This design was run with modified .lib files in place of the original ASAP7 PDK's. Gate delays, capacitances and power were changed (see the excerpt below), so these are not the results of the original ASAP7. The PDK's .lef, .gds and wire RC files are unchanged.

File: src/rtl/datapath_unit.sv
`default_nettype none
// ============================================================================
//  Module      : datapath_unit
//  Description : Four-register / ALU datapath driven by the controller's
//                control word. It performs one register transfer or ALU
//                operation per clock and returns zero/carry condition flags.
//  Ports       :
//      clk      - system clock; all state updates on the rising edge
//      reset    - asynchronous active-low reset
//      clr_i    - synchronous clear of all registers and both flags
//      ce_i     - per-register load enables; bit k loads R[k]
//      w_i      - write-bus source select
//      sel_i    - ALU operand B select, B = R[sel_i]
//      s_i      - ALU operation select
//      data_i   - external load data
//      regs_o   - {R3,R2,R1,R0}, registered
//      alu_o    - combinational ALU result
//      zero_o   - registered zero flag
//      carry_o  - registered carry/borrow flag
//  Revision    : 1.0  initial release
// ============================================================================
module datapath_unit #(
    parameter int WIDTH = 8
) (
    input  logic                 clk,
    input  logic                 reset,
    input  logic                 clr_i,
    input  logic [3:0]           ce_i,
    input  logic [2:0]           w_i,
    input  logic [1:0]           sel_i,
    input  logic [2:0]           s_i,
    input  logic [WIDTH-1:0]     data_i,
    output logic [4*WIDTH-1:0]   regs_o,
    output logic [WIDTH-1:0]     alu_o,
    output logic                 zero_o,
    output logic                 carry_o
);

    logic [WIDTH-1:0] r_regs [4];
    logic             r_zero;
    logic             r_carry;

    logic [WIDTH-1:0] w_a;
    logic [WIDTH-1:0] w_b;
    logic [WIDTH:0]   w_sum;
    logic [WIDTH:0]   w_diff;
    logic [WIDTH-1:0] w_alu;
    logic             w_carry;
    logic [WIDTH-1:0] w_bus;
    logic             w_flag_upd;

    // R0 is the fixed accumulator; operand B is any register.
    assign w_a = r_regs[0];
    assign w_b = r_regs[sel_i];

    // The extra top bit of the widened difference is set exactly when A < B,
    // which gives the borrow directly.
    assign w_sum  = {1'b0, w_a} + {1'b0, w_b};
    assign w_diff = {1'b0, w_a} - {1'b0, w_b};

    always_comb begin
        w_alu   = w_a;
        w_carry = 1'b0;
        case (s_i)
            3'b000: w_alu = w_a;
            3'b001: begin
                w_alu   = w_sum[WIDTH-1:0];
                w_carry = w_sum[WIDTH];
            end
            3'b010: begin
                w_alu   = w_diff[WIDTH-1:0];
                w_carry = w_diff[WIDTH];
            end
            3'b011: w_alu = w_a & w_b;
            3'b100: w_alu = w_a | w_b;
            3'b101: w_alu = w_a ^ w_b;
            3'b110: w_alu = ~w_a;
            3'b111: begin
                w_alu   = {w_a[WIDTH-2:0], 1'b0};
                w_carry = w_a[WIDTH-1];
            end
            default: begin
                w_alu   = w_a;
                w_carry = 1'b0;
            end
        endcase
    end

    always_comb begin
        w_bus = data_i;
        case (w_i)
            3'b000:  w_bus = data_i;
            3'b001:  w_bus = w_alu;
            3'b010:  w_bus = r_regs[0];
            3'b011:  w_bus = r_regs[1];
            3'b100:  w_bus = r_regs[2];
            3'b101:  w_bus = r_regs[3];
            3'b110:  w_bus = '0;
            3'b111:  w_bus = '1;
            default: w_bus = data_i;
        endcase
    end

    // Flags only track ALU results that are actually written somewhere.
    assign w_flag_upd = (w_i == 3'b001) && (ce_i != 4'b0000);

    // All registers sample the pre-edge write bus, so R0 <= R0 op R[n]
    // accumulates correctly and multi-enable loads see the same value.
    always_ff @(posedge clk or negedge reset) begin
        if (!reset) begin
            for (int k = 0; k < 4; k++) begin
                r_regs[k] <= '0;
            end
        end else if (clr_i) begin
            for (int k = 0; k < 4; k++) begin
                r_regs[k] <= '0;
            end
        end else begin
            for (int k = 0; k < 4; k++) begin
                if (ce_i[k]) begin
                    r_regs[k] <= w_bus;
                end
            end
        end
    end

    always_ff @(posedge clk or negedge reset) begin
        if (!reset) begin
            r_zero  <= 1'b0;
            r_carry <= 1'b0;
        end else if (clr_i) begin
            r_zero  <= 1'b0;
            r_carry <= 1'b0;
        end else if (w_flag_upd) begin
            r_zero  <= (w_alu == '0);
            r_carry <= w_carry;
        end
    end

    generate
        for (genvar g = 0; g < 4; g++) begin : g_pack
            assign regs_o[g*WIDTH +: WIDTH] = r_regs[g];
        end
    endgenerate

    assign alu_o   = w_alu;
    assign zero_o  = r_zero;
    assign carry_o = r_carry;

endmodule
`default_nettype wire

File: config.mk
export PLATFORM = asap7
export DESIGN_NAME = datapath_unit
export DESIGN_NICKNAME = d
export VERILOG_FILES = /design/src/rtl/datapath_unit.sv
export SDC_FILE = /design/constraint.sdc
export NUM_CORES = 1
export LEC_CHECK = 0
export ABC_AREA = 1
export BUFFER_PORTS_ARGS = -buffer_cell BUFx2_ASAP7_75t_R
export CAP_MARGIN = 20
export CORE_MARGIN = 0.5
export CORE_UTILIZATION = 25
export CORNER = TC
export CTS_BUF_LIST = BUFx8_ASAP7_75t_R BUFx16f_ASAP7_75t_R
export CTS_CLUSTER_DIAMETER = 40
export CTS_CLUSTER_SIZE = 25
export DETAILED_ROUTE_END_ITERATION = 7
export GPL_ROUTABILITY_DRIVEN = 0
export SKIP_LAST_GASP = 1
export SYNTH_ARGS = -nofsm -noshare
export SYNTH_HDL_FRONTEND = slang
export SYNTH_SLANG_ARGS = --single-unit
export TC_NLDM_LIB_FILES = /design/modified/asap7sc7p5t_AO_RVT_TT_nldm_211120.lib /design/modified/asap7sc7p5t_INVBUF_RVT_TT_nldm_220122.lib /design/modified/asap7sc7p5t_OA_RVT_TT_nldm_211120.lib /design/modified/asap7sc7p5t_SIMPLE_RVT_TT_nldm_211120.lib /design/modified/asap7sc7p5t_SEQ_RVT_TT_nldm_220123.lib
File: constraint.sdc
# times in ps, capacitances in fF
create_clock -name clk -period 540 [get_ports clk]
set_input_delay 54 -clock clk [delete_from_list [all_inputs] [get_ports clk]]
set_output_delay 54 -clock clk [all_outputs]
set_load 0.5 [all_outputs]
File: asap7_excerpts/config.mk
# Some lines of asap7/config.mk
# The design's config.mk overrides what is set with ?=.
export DONT_USE_CELLS          = *x1p*_ASAP7* *xp*_ASAP7*
export DONT_USE_CELLS          += SDF* ICG*
export MIN_ROUTING_LAYER       ?= M2
export MIN_CLK_ROUTING_LAYER   ?= M4
export MAX_ROUTING_LAYER       ?= M7
File: asap7_excerpts/tech.lef
# Some lines of asap7/lef/asap7_tech_1x_201209.lef
LAYER M1
  TYPE ROUTING ;
  DIRECTION VERTICAL ;
  PITCH 0.036 ;
  WIDTH 0.018 ;
END M1
LAYER M2
  TYPE ROUTING ;
  DIRECTION HORIZONTAL ;
  WIDTH 0.018 ;
  PITCH 0.045 0.036 ;
END M2
LAYER M3
  TYPE ROUTING ;
  DIRECTION VERTICAL ;
  PITCH 0.036 ;
  WIDTH 0.018 ;
END M3
LAYER M4
  TYPE ROUTING ;
  DIRECTION HORIZONTAL ;
  PITCH 0.048 ;
  WIDTH 0.024 ;
END M4
LAYER M5
  TYPE ROUTING ;
  DIRECTION VERTICAL ;
  PITCH 0.048 ;
  WIDTH 0.024 ;
END M5
LAYER M6
  TYPE ROUTING ;
  DIRECTION HORIZONTAL ;
  PITCH 0.064 ;
  WIDTH 0.032 ;
END M6
LAYER M7
  TYPE ROUTING ;
  DIRECTION VERTICAL ;
  PITCH 0.064 ;
  WIDTH 0.032 ;
  TYPE ROUTING ;
  DIRECTION VERTICAL ;
END M7
# Some lines of asap7/lef/asap7sc7p5t_28_R_1x_220121a.lef
SITE asap7sc7p5t
  CLASS CORE ;
  SIZE 0.054 BY 0.270 ;
END asap7sc7p5t
File: asap7_excerpts/setRC.tcl
# Some lines of asap7/setRC.tcl
# kohm/um and fF/um, for estimates until the routed wires are extracted.
set_layer_rc -layer M2 -resistance 4.62311E-02 -capacitance 1.84542E-01
set_layer_rc -layer M3 -resistance 3.63251E-02 -capacitance 1.53955E-01
set_layer_rc -layer M4 -resistance 2.03083E-02 -capacitance 1.89434E-01
set_layer_rc -layer M5 -resistance 1.93005E-02 -capacitance 1.71593E-01
set_layer_rc -layer M6 -resistance 1.18619E-02 -capacitance 1.76146E-01
set_layer_rc -layer M7 -resistance 1.25311E-02 -capacitance 1.47030E-01
set_wire_rc -signal -resistance 3.23151E-02 -capacitance 1.73323E-01
set_wire_rc -clock -resistance 5.13971E-02 -capacitance 1.44549E-01
File: asap7_excerpts/modified/cells.lib
/* modified .lib: these are not the original PDK's values */
/* Excerpt of the modified library that the flow read. It holds, for a selection of cell families,
   the type with the most total area after synthesis (run 1). It also covers part of the worst setup
   path after layout (run 1). Delay tables are given for some arcs of that path, cut to the rows and
   columns near its slews and loads. Where several tables fit an arc's edges, the slowest sets its
   delay; tables that set no delay on this path are left out. Further tables are examples, with
   their first few index points only. All files have the units and conditions of the first.
   Everything else is left out. */
/* /design/modified/asap7sc7p5t_AO_RVT_TT_nldm_211120.lib (modified) */
library (asap7sc7p5t_AO_RVT_TT_nldm_211120) {
  delay_model : table_lookup;
  capacitive_load_unit (1,ff);
  leakage_power_unit : "1pW";
  time_unit : "1ps";
  voltage_unit : "1V";
  input_threshold_pct_fall : 50;
  input_threshold_pct_rise : 50;
  nom_voltage : 0.7;
  output_threshold_pct_fall : 50;
  output_threshold_pct_rise : 50;
  slew_lower_threshold_pct_fall : 10;
  slew_lower_threshold_pct_rise : 10;
  slew_upper_threshold_pct_fall : 90;
  slew_upper_threshold_pct_rise : 90;
  lu_table_template (delay_template_7x7_x1) {
    variable_1 : input_net_transition;
    variable_2 : total_output_net_capacitance;
  }
  cell (AOI21x1_ASAP7_75t_R) {
    area : 0.11664;
    leakage_power () {
      value : 163.777;
    }
    pin (Y) {
      direction : output;
      function : "(!A1 * !B) + (!A2 * !B)";
      timing () {
        related_pin : "A1";
        timing_sense : negative_unate;
        timing_type : combinational;
        cell_fall (delay_template_7x7_x1) {
          index_1 ("20, 40, 80");
          index_2 ("1.44, 2.88, 5.76");
          values ( \
            "14.7275, 19.0284, 27.092", \
            "19.1883, 24.8058, 33.8869", \
            "24.994, 32.3595, 44.5953" \
          );
        }
      }
    }
    pin (A1) {
      direction : input;
      capacitance : 1.47965;
    }
    pin (A2) {
      direction : input;
      capacitance : 1.28117;
    }
    pin (B) {
      direction : input;
      capacitance : 1.50871;
    }
  }
}
/* /design/modified/asap7sc7p5t_INVBUF_RVT_TT_nldm_220122.lib (modified) */
library (asap7sc7p5t_INVBUF_RVT_TT_nldm_211120) {
  lu_table_template (delay_template_7x7_x1) {
    variable_1 : input_net_transition;
    variable_2 : total_output_net_capacitance;
  }
  cell (BUFx2_ASAP7_75t_R) {
    area : 0.0729;
    leakage_power () {
      value : 259.209;
    }
    pin (Y) {
      direction : output;
      function : "A";
      timing () {
        related_pin : "A";
        timing_sense : positive_unate;
        timing_type : combinational;
        cell_rise (delay_template_7x7_x1) {
          index_1 ("10, 20, 40");
          index_2 ("1.44, 2.88, 5.76");
          values ( \
            "17.6125, 20.6677, 26.3942", \
            "20.6532, 23.729, 29.3276", \
            "25.6951, 28.8672, 34.5243" \
          );
        }
      }
    }
    pin (A) {
      direction : input;
      capacitance : 0.705248;
    }
  }
  cell (INVx1_ASAP7_75t_R) {
    area : 0.04374;
    leakage_power () {
      value : 70.5991;
    }
    pin (Y) {
      direction : output;
      function : "!A";
      timing () {
        related_pin : "A";
        timing_sense : negative_unate;
        timing_type : combinational;
        cell_rise (delay_template_7x7_x1) {
          index_1 ("10, 20");
          index_2 ("0.72, 1.44, 2.88");
          values ( \
            "8.00341, 10.6866, 15.9279", \
            "10.6657, 14.0471, 19.4714" \
          );
        }
      }
    }
    pin (A) {
      direction : input;
      capacitance : 0.60133;
    }
  }
}
/* /design/modified/asap7sc7p5t_OA_RVT_TT_nldm_211120.lib (modified) */
library (asap7sc7p5t_OA_RVT_TT_nldm_211120) {
  lu_table_template (delay_template_7x7_x1) {
    variable_1 : input_net_transition;
    variable_2 : total_output_net_capacitance;
  }
  power_lut_template (power_template_7x7_x1) {
    variable_1 : input_transition_time;
    variable_2 : total_output_net_capacitance;
  }
  cell (OAI21x1_ASAP7_75t_R) {
    area : 0.11664;
    leakage_power () {
      value : 346.01;
    }
    pin (Y) {
      direction : output;
      function : "(!A1 * !A2) + (!B)";
      timing () {
        related_pin : "A2";
        timing_sense : negative_unate;
        timing_type : combinational;
        cell_fall (delay_template_7x7_x1) {
          index_1 ("20, 40, 80");
          index_2 ("1.44, 2.88, 5.76, 11.52");
          values ( \
            "12.2833, 16.2457, 23.7094, 38.6418", \
            "15.4117, 19.9977, 28.1195, 43.0024", \
            "19.7913, 25.5563, 35.1963, 51.6726" \
          );
        }
      }
      internal_power () {
        related_pin : "B";
        when : "(!A1 * A2)";
        rise_power (power_template_7x7_x1) {
          index_1 ("5, 10, 20");
          index_2 ("0.72, 1.44, 2.88");
          values ( \
            "0.438621, 0.443332, 0.450901", \
            "0.425844, 0.434377, 0.437478", \
            "0.420292, 0.422786, 0.432622" \
          );
        }
      }
    }
    pin (A1) {
      direction : input;
      capacitance : 1.1124;
    }
    pin (A2) {
      direction : input;
      capacitance : 0.952497;
    }
    pin (B) {
      direction : input;
      capacitance : 1.25069;
    }
  }
}
/* /design/modified/asap7sc7p5t_SIMPLE_RVT_TT_nldm_211120.lib (modified) */
library (asap7sc7p5t_SIMPLE_RVT_TT_nldm_211120) {
  lu_table_template (delay_template_7x7_x1) {
    variable_1 : input_net_transition;
    variable_2 : total_output_net_capacitance;
  }
  power_lut_template (power_template_7x7_x1) {
    variable_1 : input_transition_time;
    variable_2 : total_output_net_capacitance;
  }
  cell (AND2x2_ASAP7_75t_R) {
    area : 0.08748;
    leakage_power () {
      value : 182.739;
    }
    pin (Y) {
      direction : output;
      function : "(A * B)";
      timing () {
        related_pin : "A";
        timing_sense : positive_unate;
        timing_type : combinational;
        cell_fall (delay_template_7x7_x1) {
          index_1 ("10, 20");
          index_2 ("1.44, 2.88");
          values ( \
            "23.8975, 27.4491", \
            "27.9616, 31.3847" \
          );
        }
      }
    }
    pin (A) {
      direction : input;
      capacitance : 0.584824;
    }
    pin (B) {
      direction : input;
      capacitance : 0.63685;
    }
  }
  cell (FAx1_ASAP7_75t_R) {
    area : 0.20412;
    leakage_power () {
      value : 447.719;
    }
    pin (CON) {
      direction : output;
      function : "(!A * !B) + (!A * !CI) + (!B * !CI)";
      timing () {
        related_pin : "B";
        timing_sense : negative_unate;
        timing_type : combinational;
        when : "(!A * CI)";
        cell_rise (delay_template_7x7_x1) {
          index_1 ("10, 20, 40");
          index_2 ("1.44, 2.88");
          values ( \
            "39.0102, 54.9991", \
            "43.4815, 59.4798", \
            "52.3445, 68.3451" \
          );
        }
      }
    }
    pin (SN) {
      direction : output;
      function : "(A * B * !CI) + (A * !B * CI) + (!A * B * CI) + (!A * !B * !CI)";
    }
    pin (A) {
      direction : input;
      capacitance : 1.69907;
    }
    pin (B) {
      direction : input;
      capacitance : 1.85694;
    }
    pin (CI) {
      direction : input;
      capacitance : 1.38985;
    }
  }
  cell (NAND2x1_ASAP7_75t_R) {
    area : 0.08748;
    leakage_power () {
      value : 120.431;
    }
    pin (Y) {
      direction : output;
      function : "(!A) + (!B)";
      timing () {
        related_pin : "B";
        timing_sense : negative_unate;
        timing_type : combinational;
        cell_rise (delay_template_7x7_x1) {
          index_1 ("20, 40");
          index_2 ("0.72, 1.44, 2.88");
          values ( \
            "11.046, 13.9273, 18.8007", \
            "14.754, 18.6852, 24.8055" \
          );
        }
      }
      internal_power () {
        related_pin : "B";
        rise_power (power_template_7x7_x1) {
          index_1 ("5, 10, 20");
          index_2 ("0.72, 1.44, 2.88");
          values ( \
            "0.230735, 0.239914, 0.247347", \
            "0.221658, 0.228849, 0.237167", \
            "0.212678, 0.21815, 0.226438" \
          );
        }
      }
    }
    pin (A) {
      direction : input;
      capacitance : 1.29714;
    }
    pin (B) {
      direction : input;
      capacitance : 1.29733;
    }
  }
  cell (NOR2x1_ASAP7_75t_R) {
    area : 0.08748;
    leakage_power () {
      value : 210.901;
    }
    pin (Y) {
      direction : output;
      function : "(!A * !B)";
      timing () {
        related_pin : "A";
        timing_sense : negative_unate;
        timing_type : combinational;
        cell_rise (delay_template_7x7_x1) {
          index_1 ("5, 10");
          index_2 ("0.72, 1.44, 2.88");
          values ( \
            "13.5794, 17.6844, 25.7713", \
            "15.7793, 19.9168, 28.0457" \
          );
        }
      }
    }
    pin (A) {
      direction : input;
      capacitance : 1.15156;
    }
    pin (B) {
      direction : input;
      capacitance : 1.16976;
    }
  }
  cell (OR3x1_ASAP7_75t_R) {
    area : 0.08748;
    leakage_power () {
      value : 205.476;
    }
    pin (Y) {
      direction : output;
      function : "(A) + (B) + (C)";
      timing () {
        related_pin : "A";
        timing_sense : positive_unate;
        timing_type : combinational;
        cell_rise (delay_template_7x7_x1) {
          index_1 ("5, 10");
          index_2 ("0.72, 1.44");
          values ( \
            "18.6266, 22.911", \
            "20.9726, 25.2489" \
          );
        }
      }
    }
    pin (A) {
      direction : input;
      capacitance : 0.597424;
    }
    pin (B) {
      direction : input;
      capacitance : 0.558593;
    }
    pin (C) {
      direction : input;
      capacitance : 0.558881;
    }
  }
  cell (TIEHIx1_ASAP7_75t_R) {
    area : 0.04374;
    leakage_power () {
      value : 2.23592;
    }
    pin (H) {
      direction : output;
      function : "1";
    }
  }
  cell (XOR2x2_ASAP7_75t_R) {
    area : 0.16038;
    leakage_power () {
      value : 646.096;
    }
    pin (Y) {
      direction : output;
      function : "(A * !B) + (!A * B)";
      timing () {
        related_pin : "A";
        timing_sense : positive_unate;
        timing_type : combinational;
        when : "!B";
        cell_rise (delay_template_7x7_x1) {
          index_1 ("5, 10");
          index_2 ("1.44, 2.88, 5.76");
          values ( \
            "28.6687, 33.5308, 41.8636", \
            "30.17, 35.0287, 43.3614" \
          );
        }
      }
    }
    pin (A) {
      direction : input;
      capacitance : 0.948462;
    }
    pin (B) {
      direction : input;
      capacitance : 1.00119;
    }
  }
}
/* /design/modified/asap7sc7p5t_SEQ_RVT_TT_nldm_220123.lib (modified) */
library (asap7sc7p5t_SEQ_RVT_TT_nldm_220123) {
  lu_table_template (delay_template_7x7) {
    variable_1 : input_net_transition;
    variable_2 : total_output_net_capacitance;
  }
  power_lut_template (passive_power_template_7x1) {
    variable_1 : input_transition_time;
  }
  cell (DFFASRHQNx1_ASAP7_75t_R) {
    area : 0.37908;
    leakage_power () {
      value : 372.236;
    }
    pin (QN) {
      direction : output;
      function : "IQN";
      timing () {
        related_pin : "CLK";
        timing_sense : non_unate;
        timing_type : rising_edge;
        cell_rise (delay_template_7x7) {
          index_1 ("5, 10");
          index_2 ("0.72, 1.44, 2.88");
          values ( \
            "46.1574, 50.8253, 58.5014", \
            "47.7096, 52.376, 60.0574" \
          );
        }
      }
    }
    pin (CLK) {
      direction : input;
      capacitance : 0.629543;
      internal_power () {
        when : "(!D * !RESETN * !SETN * !QN)";
        rise_power (passive_power_template_7x1) {
          index_1 ("5, 10, 20");
          values ( \
            "0.355129, 0.351264, 0.344773" \
          );
        }
      }
    }
    pin (D) {
      direction : input;
      capacitance : 0.763883;
    }
    pin (RESETN) {
      direction : input;
      capacitance : 1.00611;
    }
    pin (SETN) {
      direction : input;
      capacitance : 1.46805;
    }
    ff (IQN,IQNN) {
      clear : "!SETN";
      clocked_on : "CLK";
      next_state : "!D";
      preset : "!RESETN";
    }
  }
}
Results with the modified .lib:
* After elaboration in Yosys (flattened, before gate mapping)
Cells that the tools add are included.
** Word-level totals
- Register bits after elaboration :: 34
- Input bits :: 23
** Operators by class
- $add $sub $neg :: 2
- $lt $le $gt $ge :: 1
- Eq/ne operators :: 14
- Mux-type cells :: 15
- Bitwise operators :: 5
- Reduce and logical (&&, ||, !) cells :: 10
** Operators with widths (count)
- 8-bit case mux with 8 select lines :: 2
- 8-bit 2-to-1 mux :: 6
- 32-bit 2-to-1 mux :: 1
- 3-bit equality test (second input constant) :: 8
- 8-bit binary-select mux with 2-bit select :: 1
- 3-bit by 2-bit equality test with 1-bit output (second input constant) :: 4
- 2-bit nonzero test :: 5
- 8-bit by 8-bit adder with 9-bit output :: 1
- 8-bit by 8-bit subtractor with 9-bit output :: 1
- 8-bit AND :: 1
- 8-bit logical NOT :: 1
- 8-bit inverter :: 1
- 8-bit bitwise OR :: 1
- 8-bit XOR :: 1
- 3-bit by 1-bit equality test with 1-bit output (second input constant) :: 2
- 3-bit logical NOT :: 2
- 1-bit 2-to-1 mux :: 4
- 4-bit nonzero test :: 1
- 3-bit >= comparator (second input constant) :: 1
- 2-bit inverter with 3-bit output :: 1
- 1-bit case mux with 3 select lines :: 1
- 1-bit logical AND :: 1

* Longest topological paths before layout
Gate-level depths: netlist (run 1).
- Word-level depth :: 9
- Depth in mapped cells :: 20

* Worst setup path after synthesis (run 1)
Ideal clock, no wire load.
- Path kind :: flip-flop to flip-flop
- Start :: register r_regs (netlist bit w_a[1])
- End :: register r_regs (netlist bit regs_o[18])
- Library setup time :: 24.7 ps
- Arrival :: 431.2 ps
- Data required time :: 515.3 ps
- Slack :: 84.1 ps
- Cell stages (with the launch flop) :: 16
- Clock period less this slack :: 455.9 ps
- Path through :: DFFASRHQNx1 > BUFx2 > NOR2x1 > OAI21x1 > NAND2x2 > NAND2x2 > OAI21x1 > FAx1 > OAI22x1 > INVx1 > NAND3x1 > INVx1 > NAND2x1 > NAND2x1 > AO21x1 > OAI21x1
** Between the ends
- Word-level cells in the longest chain between the ends :: 8
- Elaborated cells between the ends (all ways) :: 9
- Those cells by class :: 2 x add/sub; 7 x mux
** Ends and longest elaborated chain
- from (decl) :: line 39 : logic [WIDTH-1:0] r_regs [4];
- from (signal, indexed assignment) :: line 121 : r_regs[k] <= w_bus;
- 8-bit binary-select mux with 2-bit select :: line 54 : assign w_b = r_regs[sel_i];
- 8-bit 2-to-1 mux (not written as such) (2 in a row) :: line 54
- 8-bit by 8-bit subtractor with 9-bit output / 8-bit by 8-bit adder with 9-bit output (equally long branches) :: line 59, 58
- 8-bit case mux with 8 select lines * :: line 64 : case (s_i)
- net alu_o[2] :: line 34 : output logic [WIDTH-1:0] alu_o,
- 8-bit case mux with 8 select lines * :: line 91 : case (w_i)
- 8-bit 2-to-1 mux * :: line 120 : if (ce_i[k]) begin
- 32-bit 2-to-1 mux * :: line 114 : end else if (clr_i) begin
The timed path passes the listed nets; every way through them passes the cells marked *. The select of a mux whose other input is x is not followed.
A chain may end at the register's enable or synchronous reset.

* Worst setup path after layout (run 1)
- Start :: input port sel_i[0]
- End :: output port alu_o[7]
** Between the ends
- Word-level cells in the longest chain between the ends :: 6
- Elaborated cells between the ends (all ways) :: 10
- Those cells by class :: 2 x add/sub; 4 x mux; 4 x bitwise
** Ends and longest elaborated chain
- from (decl) :: line 30 : input logic [1:0] sel_i,
- 2-bit inverter with 3-bit output (not written as such) * :: line 54
- 8-bit binary-select mux with 2-bit select * :: line 54
- 8-bit 2-to-1 mux (not written as such) * (2 in a row) :: line 54
- 8-bit by 8-bit subtractor with 9-bit output, or another cell as far along :: line 59 : assign w_diff = {1'b0, w_a} - {1'b0, w_b};
- 8-bit case mux with 8 select lines * :: line 64
- to (decl) :: line 34
Mark *: on every way between the ends. The rest lies on a longest branch, timed or not. The select of a mux whose other input is x is not followed.

* Cells and area after synthesis (run 1), for the excerpt's cell types
** Instances and area
- DFFASRHQNx1 :: count 34, total area 12.889 um^2
- OAI21x1 :: count 104, total area 12.131 um^2
- NAND2x1 :: count 119, total area 10.410 um^2
- INVx1 :: count 129, total area 5.642 um^2
- AOI21x1 :: count 27, total area 3.149 um^2
- OR3x1 :: count 31, total area 2.712 um^2
- NOR2x1 :: count 16, total area 1.400 um^2
- BUFx2 :: count 10, total area 0.729 um^2
- FAx1 :: count 2, total area 0.408 um^2
- XOR2x2 :: count 2, total area 0.321 um^2
- AND2x2 :: count 3, total area 0.262 um^2
- TIEHIx1 :: count 1, total area 0.044 um^2
- types not in the excerpt (20) :: count 112, total area 12.874 um^2
- all cells :: count 590, total area 62.971 um^2

* Worst setup path after layout (run 1), arc by arc
Extracted parasitics: loads include the wires, and delays are computed at the effective capacitance, not at the whole load.
** Launch
- Path kind :: input port to output port
- Input arrival :: 54.0 ps
** Arcs
- BUFx2 :: timing arc A to Y, edges fall to fall, input wire delay 0.0 ps, input slew 0.1 ps, output load 10.71 fF, cell delay 30.4 ps, output arrival 84.4 ps
- BUFx6f :: timing arc A to Y, edges fall to fall, input wire delay 1.3 ps, input slew 40.2 ps, output load 34.46 fF, cell delay 37.4 ps, output arrival 123.1 ps
- NAND2x1 :: timing arc A to Y, edges fall to rise, input wire delay 10.0 ps, input slew 55.6 ps, output load 1.55 fF, cell delay 24.5 ps, output arrival 157.6 ps
- AOI21x1 :: timing arc A1 to Y, edges rise to fall, input wire delay 0.1 ps, input slew 25.3 ps, output load 3.49 fF, cell delay 22.2 ps, output arrival 180.0 ps
- OAI21x1 :: timing arc A1 to Y, edges fall to rise, input wire delay 0.2 ps, input slew 29.5 ps, output load 4.52 fF, cell delay 30.0 ps, output arrival 210.2 ps
- OAI21x1 :: timing arc A1 to Y, edges rise to fall, input wire delay 0.7 ps, input slew 44.9 ps, output load 3.09 fF, cell delay 20.6 ps, output arrival 231.5 ps
- FAx1 :: timing arc B to CON, edges fall to rise, input wire delay 0.1 ps, input slew 25.8 ps, output load 2.78 fF, cell delay 60.9 ps, output arrival 292.5 ps
- AOI21x1 :: timing arc B to Y, edges rise to fall, input wire delay 0.2 ps, input slew 97.8 ps, output load 1.32 fF, cell delay 24.1 ps, output arrival 316.8 ps
- OAI21x1 :: timing arc A2 to Y, edges fall to rise, input wire delay 0.2 ps, input slew 28.5 ps, output load 2.10 fF, cell delay 19.7 ps, output arrival 336.7 ps
- OAI21x1 :: timing arc A2 to Y, edges rise to fall, input wire delay 0.2 ps, input slew 25.5 ps, output load 3.35 fF, cell delay 18.3 ps, output arrival 355.3 ps
- NAND2x1 :: timing arc B to Y, edges fall to rise, input wire delay 0.5 ps, input slew 25.4 ps, output load 0.67 fF, cell delay 11.8 ps, output arrival 367.6 ps
- INVx1 :: timing arc A to Y, edges rise to fall, input wire delay 0.1 ps, input slew 13.2 ps, output load 1.12 fF, cell delay 9.2 ps, output arrival 376.8 ps
- OAI21x1 :: timing arc A1 to Y, edges fall to rise, input wire delay 0.0 ps, input slew 10.2 ps, output load 1.21 fF, cell delay 12.6 ps, output arrival 389.4 ps
- INVx2 :: timing arc A to Y, edges rise to fall, input wire delay 0.1 ps, input slew 17.5 ps, output load 2.16 fF, cell delay 9.7 ps, output arrival 399.2 ps
- AND2x2 :: timing arc A to Y, edges fall to fall, input wire delay 0.1 ps, input slew 10.8 ps, output load 2.06 fF, cell delay 25.7 ps, output arrival 425.0 ps
- INVx1 :: timing arc A to Y, edges fall to rise, input wire delay 0.1 ps, input slew 13.6 ps, output load 0.84 fF, cell delay 9.4 ps, output arrival 434.6 ps
- BUFx2 :: timing arc A to Y, edges rise to rise, input wire delay 0.1 ps, input slew 10.6 ps, output load 0.65 fF, cell delay 16.1 ps, output arrival 450.7 ps
** End of the path
- Arrival :: 450.8 ps
- Data required time :: 486.0 ps
- Slack :: 35.2 ps

Results with the modified .lib:
==> flow_metrics.py, run 1 <==
metrics = {
    "outcome": {
        "status": "finished clean",
    },
    "grt": {
        "grt_max_degree": 35,
        "grt_overflow": 0,
        "grt_pass1_vias": 4704,
        "track_usage_pct": 7.00,
        "grt_pass1_wl_mm": 2.51,
    },
    "routing": {
        "wirelength_mm": 1.61,
        "drc": 0,
        "wl_m4_um": 108,
        "vias": 5133,
        "firstDrtPassIters": 3,
        "ant_nets": 0,
        "wire_per_inst_um": 2.02,
        "wl_m3_um": 805,
        "drt-m2-wl_um": 661,
        "vias_per_cell": 6.42,
        "drt_iter0_markers": 122,
    },
    "run": {
        "maxCapViolations": 0,
    },
    "place": {
        "dp_hpwl_mm": 1.39,
        "portBuffers": 64,
        "place_inst": 792,
        "dp_slack_ps": 39.5,
        "postPlaceCellArea_um2": 71.3,
    },
    "synth": {
        "yosys-top-cells-count": "129 x INVx1, 119 x NAND2x1, 104 x OAI21x1",
        "synth-adder-area-share_pct": 0.648,
        "syn_avg_cell_area_um2": 0.107,
        "synth_comb_area_leader": "compound AO/OA/AOI/OAI gates",
        "async_flop_share_pct": 100,
        "synth_compound_area_share_pct": 33.6,
        "yosys-top-cells-area": "DFFASRHQNx1 20%, OAI21x1 19%, NAND2x1 17%, INVx1 9.0%, AOI21x1 5.0%",
        "ys_seq_area_share_pct": 20.5,
        "yosys.area.top_type_share_pct": 20.5,
        "synth_simple_gate_area_share_pct": 30.7,
        "syn_area_um2": 63.0,
        "synth_flop_cell": "DFFASRHQNx1",
        "ys_seq_elements": 34,
        "synth_area_leader_cell": "DFFASRHQNx1",
        "synth.most_common_cell": "INVx1",
        "syn_inst": 590,
        "yosysWarnings": 1,
        "yosysUniqueCellTypes": 32,
        "synth_xor_area_share_pct": 0.509,
    },
    "clock_tree": {
        "cts.sinks": 34,
        "cts_setup_buffers": 0,
        "holdBufCountCts": 0,
        "cts_tree": "built",
        "htree_levels": 2,
        "clk_pin_slew_ps": 16,
        "cts_max_path_buffers": 2,
        "cts_buffers": 5,
        "cts_root_buf": "BUFx8",
        "clk_latency_ps": 46,
        "cts-resized-gates": 0,
    },
    "timing": {
        "hold_violations": 0,
        "slew_violations": 0,
        "period_share_pct": 93.5,
        "tns_ps": 0,
        "setup_viol": 0,
        "setup_ws_ps": 35.2,
        "fmax_mhz": 1980,
        "skew_ps": 2.63,
        "tightestPinTransition_ps": 186,
        "rsz0062_at_grt": "false",
        "max_slew_margin_pct": 41.7,
        "finalCriticalPeriod_ps": 505,
    },
    "worst_setup_path": {
        "r2r_start": "regs_o[25]$_DFFE_PN0P_",
        "path_max_fanout": 26,
        "cp-end-kind": "output port",
        "crit_type": "in -> out",
        "critPathLaunch": "sel_i[0]",
        "r2r_end": "regs_o[10]$_DFFE_PN0P_",
        "r2r_setup_slack_ps": 91,
        "arrival_ps": 451,
        "worstSetupStartpointType": "input pin",
        "required_ps": 486,
        "reg2reg_depth": 16,
    },
    "die": {
        "rows": 58,
        "die_x_um": 16.9,
        "start_util_pct": 25.4,
        "die_area_um2": 285,
        "pin_count": 65,
        "fp.coreArea_um2": 248,
        "die_y_um": 16.9,
    },
    "layout": {
        "diodes": 0,
        "fin_area_um2": 72.3,
        "postLayoutCoreUtil_pct": 29.2,
        "final_cells": 800,
        "area_delta_synth_final_pct": 14.8,
        "fillerInstances": 1263,
        "nets": 708,
        "drive_gt1_share_pct": 18.1,
    },
    "power_and_ir_drop": {
        "irDropWorstVdd_mv": 1.36,
        "leakage_nw": 95.0,
        "powerDensity_nw_per_um2": 4080,
    },
    "hold_path": {
        "worstHoldPathType": "in -> async",
    },
}
## layout make-up
type	instances	area, um^2	area share [%]
timing repair buffer	71	5.34	7.38
clock buffer	5	0.875	1.21
clock inverter	3	0.175	0.242
tie	34	1.49	2.06
sequential	34	12.9	17.8
tap	116	3.38	4.68
inverter	150	6.94	9.60
multi-input combinational	387	41.2	57.0
## report_power, final
part           internal [mW]  switching [mW]  leakage (nW)
logic                 0.0485          0.0894          86.1
registers             0.0698         0.00496          6.49
clock network         0.0493          0.0329          2.48
total                  0.168           0.127          95.0
## cell families after synthesis
logic type      after synthesis
compound gates              182
xor+xnor                      2
fa+ha+maj                     2
buf+inv                     168
flops                        34
other cells                   1
simple gates                201
## metrics by stage
step                      total power [mW]  hold slack, ps
final                                0.295            42.4
after global routing                 0.306            46.2
after CTS                            0.297            46.1
after detailed placement             0.215            51.6
after global placement               0.215            51.2
after floorplan                      0.186            35.0
## sequential cells by signal (all words and copies together), names as in the netlist
name,flops
carry_o,1
regs_o,24
w_a,8
zero_o,1
## per-layer routing
metal | vias to the layer above | global-route usage [%] | share of wire [%]
M7 | - | 0 | 0
M6 | 0 | 0 | 0
M5 | 0 | 1.19 | 2.4
M4 | 45 | 1.08 | 6.7
M3 | 257 | 14.4 | 50
M2 | 2812 | 17.1 | 41
M1 | 2019 | - | -
## how the worst max path moves through the flow
| stage | endpoint | slack [ps] | cells past startpoint |
|---|---|---|---|
| floorplan | regs_o[18]$_DFFE_PN0P_ | 84 | 15 |
| global route | alu_o[7] | 17 | 18 |
| CTS | alu_o[7] | 37 | 18 |
| finish | alu_o[7] | 35 | 17 |
| global placement | alu_o[7] | 43 | 17 |
| detailed placement | alu_o[7] | 39 | 17 |
## layout by cell type, fill, tap and decap left out, drive strengths merged
cell type	count
AND3	1
NAND2	131
INV	153
OAI21	104
AO22	3
NOR2	16
AND2	3
OAI22	5
AO21	22
DFFASRHQN	34
OR3	31
OR2	3
BUF	76
AO221	12
AOI22	3
FA	2
AOI21	27
OA21	4
TIEHI	34
XOR2	2
AO32	2
AND4	2
NAND3	14
## critical path, stage by stage
cell and delay (ps):
BUFx2 30, BUFx6f 37, NAND2x1 25, AOI21x1 22
OAI21x1 30, OAI21x1 21, FAx1 61, AOI21x1 24
OAI21x1 20, OAI21x1 18, NAND2x1 12, INVx1 9
OAI21x1 13, INVx2 10, AND2x2 26, INVx1 9
BUFx2 16
No activity file was read; power rests on OpenSTA's default activity.
==> inputs of run 2 (changes only) <==
--- a/config.mk
+++ b/config.mk
@@ -5,7 +5,7 @@
 export SDC_FILE = /design/constraint.sdc
 export NUM_CORES = 1
 export LEC_CHECK = 0
-export ABC_AREA = 1
+export ABC_AREA = 0
 export BUFFER_PORTS_ARGS = -buffer_cell BUFx2_ASAP7_75t_R
 export CAP_MARGIN = 20
 export CORE_MARGIN = 0.5
Results with the modified .lib:
==> flow_metrics.py, run 2 <==
metrics = {
    "timing": {
        "fmax_mhz": 1740,
        "setup_viol": 3,
        "setup_ws_ps": -35.7,
        "hold_violations": 0,
        "rsz0062_at_grt": "true",
        "period_share_pct": 107,
        "tightestPinTransition_ps": 202,
        "finalCriticalPeriod_ps": 576,
        "slew_violations": 0,
        "skew_ps": 2.83,
        "max_slew_margin_pct": 37.0,
    },
    "die": {
        "die_area_um2": 293,
        "die_x_um": 17.1,
        "rows": 59,
        "start_util_pct": 25.4,
        "pin_count": 65,
        "fp.coreArea_um2": 255,
        "die_y_um": 17.1,
    },
    "worst_setup_path": {
        "required_ps": 486,
        "path_max_fanout": 3,
        "slowest_stage": "DFFASRHQNx1",
        "crit_type": "reg -> out",
        "reg2reg_depth": 14,
        "r2r_setup_slack_ps": 6,
        "cp-end-kind": "output port",
        "arrival_ps": 522,
        "r2r_end": "zero_o$_DFFE_PN0P_",
        "r2r_start": "regs_o[24]$_DFFE_PN0P_",
        "worstSetupStartpointType": "flop",
        "crit_chain": "NOR2x1 > AO21x1 > AO21x1 > MAJx2 > FAx1 > AND2x2 > AO221x1 > AO32x1 > AOI211x1 > OA211x2 > AO21x1 > NOR2x1 > INVx1 > BUFx2",
        "critPathMostFrequentCell": "AO21x1",
        "slowest_delay_ps": 64,
    },
    "synth": {
        "syn_inst": 565,
        "yosysUniqueCellTypes": 53,
        "synth_simple_gate_area_share_pct": 23.9,
        "synth-adder-area-share_pct": 1.48,
        "synth_compound_area_share_pct": 41.0,
        "synth_xor_area_share_pct": 2.24,
        "async_flop_share_pct": 100,
        "synth.most_common_cell": "AO21x1",
        "syn_avg_cell_area_um2": 0.115,
        "syn_area_um2": 65.0,
        "yosys-top-cells-area": "DFFASRHQNx1 20%, AO21x1 9.3%, OA21x2 8.3%, OA211x2 6.8%, NAND2x1 5.9%",
        "yosys-top-cells-count": "69 x AO21x1, 60 x INVx1, 53 x OA21x2",
        "ys_seq_elements": 34,
        "yosys.area.top_type_share_pct": 19.8,
        "synth_flop_cell": "DFFASRHQNx1",
        "synth_comb_area_leader": "compound AO/OA/AOI/OAI gates",
        "synth_area_leader_cell": "DFFASRHQNx1",
        "ys_seq_area_share_pct": 19.8,
        "yosysWarnings": 1,
    },
    "layout": {
        "fillerInstances": 1270,
        "final_cells": 804,
        "largest_reg_flops": 24,
        "final_common_cell": "AO21x1",
        "drive_gt1_share_pct": 43.1,
        "area_delta_synth_final_pct": 18.7,
        "final_cell_mix": "68 x AO21x1, 61 x BUFx3, 60 x BUFx2",
        "fin_area_um2": 77.1,
        "nets": 710,
        "diodes": 0,
    },
    "routing": {
        "ant_nets": 0,
        "vias_per_cell": 7.39,
        "drt_iter0_markers": 140,
        "firstDrtPassIters": 4,
        "wirelength_mm": 1.89,
        "vias": 5939,
        "drc": 0,
        "wire_per_inst_um": 2.35,
    },
    "clock_tree": {
        "clk_latency_ps": 47,
        "cts_buffers": 5,
        "cts_max_path_buffers": 2,
        "cts.sinks": 34,
        "cts_tree": "built",
        "htree_levels": 2,
        "cts_root_buf": "BUFx8",
        "clk_pin_slew_ps": 17,
    },
    "run": {
        "maxCapViolations": 0,
    },
    "place": {
        "portBuffers": 64,
        "place_inst": 784,
        "dp_hpwl_mm": 1.50,
        "postPlaceCellArea_um2": 74.4,
    },
    "grt": {
        "grt_pass1_vias": 5273,
        "track_usage_pct": 7.57,
        "grt_max_degree": 35,
        "grt_overflow": 0,
        "grt_pass1_wl_mm": 2.86,
    },
    "power_and_ir_drop": {
        "irDropWorstVdd_mv": 2.02,
        "powerDensity_nw_per_um2": 5260,
        "leakage_nw": 108,
    },
    "outcome": {
        "status": "finished, violations left",
        "violations": "setup timing",
    },
    "hold_path": {
        "worstHoldPathType": "in -> async",
    },
}
[run 2: cell types whose count changed after synthesis, sizes merged, moves of 17 or more]
cell   delta
OA211    +38
AO21     +48
NAND2    -87
BUF      +26
AND2     +23
OA21     +49
OAI21    -85
AOI21    -17
INV      -84
[run 2: where the power goes]
part           total (mW)  switching, mW  internal, mW
clock network       0.104         0.0361        0.0679
logic               0.213          0.101         0.111
registers          0.0885        0.00853        0.0800
[run 2: routing by layer]
layer	track usage [%]	vias to the layer above	routed length, um
M1	-	2218	-
M2	19.6	3276	760
M3	14.8	407	900
M4	1.40	38	202
M5	1.07	0	27
M6	0	0	0
M7	0	-	0
[run 2: how the worst max path moves through the flow]
stage                      startpoint                  to
4_1_cts        regs_o[24]$_DFFE_PN0P_            alu_o[7]
3_5_place_dp                 sel_i[1]            alu_o[7]
3_3_place_gp                 sel_i[1]            alu_o[7]
6_report        regs_o[9]$_DFFE_PN0P_            alu_o[7]
5_1_grt        regs_o[24]$_DFFE_PN0P_            alu_o[7]
2_1_floorplan      w_a[1]$_DFFE_PN0P_  zero_o$_DFFE_PN0P_
[run 2: logic make-up after synthesis]
family | count (synthesis)
xor gates and xnor gates | 9
AOI/OAI and AO/OA | 235
buffers and inverters | 110
other | 1
adders and majority gates | 6
DFF | 34
and+or+nand+nor | 170
[run 2: final cells by class]
cell class / count / area [um^2] / area share, %
Clock buffer: 6 / 1.20 / 1.55
Clock inverter: 2 / 0.131 / 0.170
Inverter: 66 / 3.02 / 3.91
Multi-Input combinational cell: 420 / 44.9 / 58.2
Sequential cell: 34 / 12.9 / 16.7
Tap cell: 118 / 3.44 / 4.46
Tie cell: 34 / 1.49 / 1.93
Timing Repair Buffer: 124 / 10.1 / 13.1
[run 2: repair_timing]
| action | in CTS | in global routing |
|---|---|---|
| setup buffers | 6 | 7 |
| gates resized for setup | 3 | 8 |
| hold buffers | 0 | 0 |
| endpoints found under the setup margin | 4 | 7 |
| pin swaps | 10 | 14 |
| gates cloned | 0 | 0 |
[run 2: stage by stage]
stage | util [%] | total power [mW] | worst slack [ps] | hold WS, ps | TNS (ps)
finish | 30.2 | 0.406 | -35.7 | 41.2 | -62.2
global route | 30.2 | 0.417 | -55.2 | 42.4 | -185
CTS | 29.8 | 0.399 | -36.0 | 44.6 | -71.3
detailed placement | 29.1 | 0.292 | -21.8 | 53.2 | -106
global placement | 29.1 | 0.292 | -17.1 | 53.2 | -61.3
floorplan | - | 0.246 | -17.7 | 35.0 | -67.2
[run 2: worst max-delay path, delay by kind of cell, from the launching register on]
kind / cells / cell delay, ps
and+or+nand+nor: 3 / 79
AOI/OAI and AO/OA: 7 / 204
DFF: 1 / 64
adders and majority gates: 2 / 97
buffers and inverters: 2 / 28
==> inputs of run 3 (changes only) <==
--- a/config.mk
+++ b/config.mk
@@ -15,7 +15,7 @@
 export CTS_CLUSTER_DIAMETER = 40
 export CTS_CLUSTER_SIZE = 25
 export DETAILED_ROUTE_END_ITERATION = 7
-export GPL_ROUTABILITY_DRIVEN = 0
+export HOLD_SLACK_MARGIN = 3.0
 export SKIP_LAST_GASP = 1
 export SYNTH_ARGS = -nofsm -noshare
 export SYNTH_HDL_FRONTEND = slang
==> constraint.sdc (replaced) <==
# times in ps, capacitances in fF
create_clock -name clk -period 540 [get_ports clk]
set_input_delay 0 -clock clk [delete_from_list [all_inputs] [get_ports clk]]
set_output_delay 0 -clock clk [all_outputs]
set_load 0.5 [all_outputs]
Results with the modified .lib:
==> flow_metrics.py, run 3 (synthesis gave the netlist of run 2 again) <==
metrics = {
    "place": {
        "place_inst": 755,
        "finalWeightedCongestion": 0.546,
        "portBuffers": 64,
        "dp_hpwl_mm": 1.45,
    },
    "layout": {
        "area_delta_synth_final_pct": 13.3,
        "nets": 679,
        "largest_reg_flops": 24,
        "drive_gt1_share_pct": 40.1,
        "final_common_cell": "BUFx2",
        "final_cells": 772,
        "diodes": 0,
        "final_cell_mix": "72 x BUFx2, 68 x AO21x1, 58 x INVx1",
    },
    "worst_setup_path": {
        "path_max_fanout": 4,
        "arrival_ps": 539,
        "crit_type": "reg -> out",
        "cp-end-kind": "output port",
        "required_ps": 540,
        "crit_chain": "NOR2x1 > AO21x2 > AO21x1 > MAJx2 > FAx1 > AND2x2 > AO221x1 > AO32x1 > AOI211x1 > OA211x2 > AO21x1 > NOR2x1 > INVx1 > BUFx2",
        "path_delay_family": "compound AO/OA/AOI/OAI gates",
        "slowest_stage": "DFFASRHQNx1",
        "r2r_setup_slack_ps": 8,
        "slowest_delay_ps": 62,
        "worst-path-buf-inv": 2,
        "cp_num_cells": 14,
        "r2r_start": "regs_o[9]$_DFFE_PN0P_",
        "worstSetupStartpointType": "flop",
        "critPathLaunch": "regs_o[9]$_DFFE_PN0P_",
        "reg2reg_depth": 13,
    },
    "hold_path": {
        "holdCritStartpoint": "data_i[2]",
        "whs_path_depth": 3,
        "worstHoldPathType": "in -> reg",
    },
    "clock_tree": {
        "cts_max_path_buffers": 2,
        "clk_latency_ps": 47,
        "cts_tree": "built",
        "cts.sinks": 34,
        "htree_levels": 2,
        "cts_buffers": 5,
        "clk_pin_slew_ps": 17,
        "cts_root_buf": "BUFx8",
    },
    "timing": {
        "fmax_mhz": 1860,
        "max_slew_margin_pct": 38.0,
        "hold_violations": 0,
        "period_share_pct": 99.8,
        "setup_viol": 0,
        "skew_ps": 2.96,
        "tightestPinTransition_ps": 198,
        "rsz0062_at_grt": "true",
        "finalCriticalPeriod_ps": 539,
        "slew_violations": 0,
    },
    "grt": {
        "gr-usage-m3_pct": 14.9,
        "gr-usage-m2_pct": 19.4,
        "use_m4_pct": 0.998,
        "grt_overflow": 0,
        "grt_pass1_vias": 5051,
        "track_usage_pct": 7.47,
        "grt_max_degree": 35,
        "grt_pass1_wl_mm": 2.83,
        "grt-busiest-layer": "M2",
    },
    "routing": {
        "firstDrtPassIters": 3,
        "wirelength_mm": 1.87,
        "vias": 5863,
        "vias_per_cell": 7.59,
        "drt_iter0_markers": 230,
        "ant_nets": 0,
        "wire_per_inst_um": 2.42,
        "drc": 0,
    },
    "power_and_ir_drop": {
        "irDropWorstVdd_mv": 2.44,
        "leakage_nw": 98.6,
        "powerDensity_nw_per_um2": 4930,
        "total_power_mw": 0.364,
    },
    "die": {
        "fp.coreArea_um2": 255,
        "die_y_um": 17.1,
        "die_area_um2": 293,
        "start_util_pct": 25.4,
        "rows": 59,
        "pin_count": 65,
        "die_x_um": 17.1,
    },
    "outcome": {
        "status": "finished clean",
    },
    "run": {
        "maxCapViolations": 0,
    },
}
==> run 3: power by group <==
group / total, mW / switching (mW) / internal [mW]
Combinational: 0.191 / 0.0959 / 0.0949
Clock: 0.0830 / 0.0337 / 0.0493
Sequential: 0.0897 / 0.00970 / 0.0800
Total: 0.364 / 0.139 / 0.224
==> run 3: worst register-to-register path, delay by kind of cell, from the launching register on <==
kind	cells	stage delay [ps]
AO/OA/AOI/OAI	7	199
flip-flops	1	64
adder cells (fa/ha/maj)	2	87
AND/OR/NAND/NOR	4	167
==> run 3: worst paths after layout <==
path	endpoint
max	alu_o[7]
min	w_a[2]$_DFFE_PN0P_
max reg2reg	zero_o$_DFFE_PN0P_
min reg2reg	carry_o$_DFFE_PN0P_
max in group asynchronous	regs_o[27]$_DFFE_PN0P_
min in group asynchronous	regs_o[31]$_DFFE_PN0P_
==> run 3: metal layers <==
layer / vias to the layer above / routed length (um)
M2: 3265 / 742
M3: 407 / 917
M7: - / 0
M5: 0 / 24
M1: 2155 / -
M4: 36 / 185
M6: 0 / 0
==> run 3: area by class of cell <==
| type | count | area, um^2 |
|---|---|---|
| fillers | 1246 | 182 |
| inverters | 66 | 3.00 |
| flip-flops and latches | 34 | 12.9 |
| clock inverters | 2 | 0.146 |
| tie cells | 34 | 1.49 |
| clock buffers | 5 | 0.875 |
| multi-input cells | 420 | 44.7 |
| repair buffers | 93 | 7.14 |
| well taps | 118 | 3.44 |
==> run 3: what timing repair did <==
item	in CTS	in global routing
endpoints found under the setup margin	1	7
pin swaps	5	5
gates resized for setup	0	5
gates cloned	0	0
hold endpoints to repair	43	1
hold buffers	8	1
setup buffers	0	1
==> run 3: through the flow <==
stage	hold WS [ps]	setup WS, ps	util [%]	setup TNS, ps	cell area (um^2)
global placement	41.7	21.0	28.1	0	71.8
floorplan	-19.0	-18.6	-	-65.0	66.4
finish	6.72	0.942	28.8	0	73.7
detailed placement	42.1	12.0	28.1	0	71.8
global route	7.10	-14.8	28.8	-30.7	73.7
CTS	4.82	-2.46	28.7	-2.46	73.4
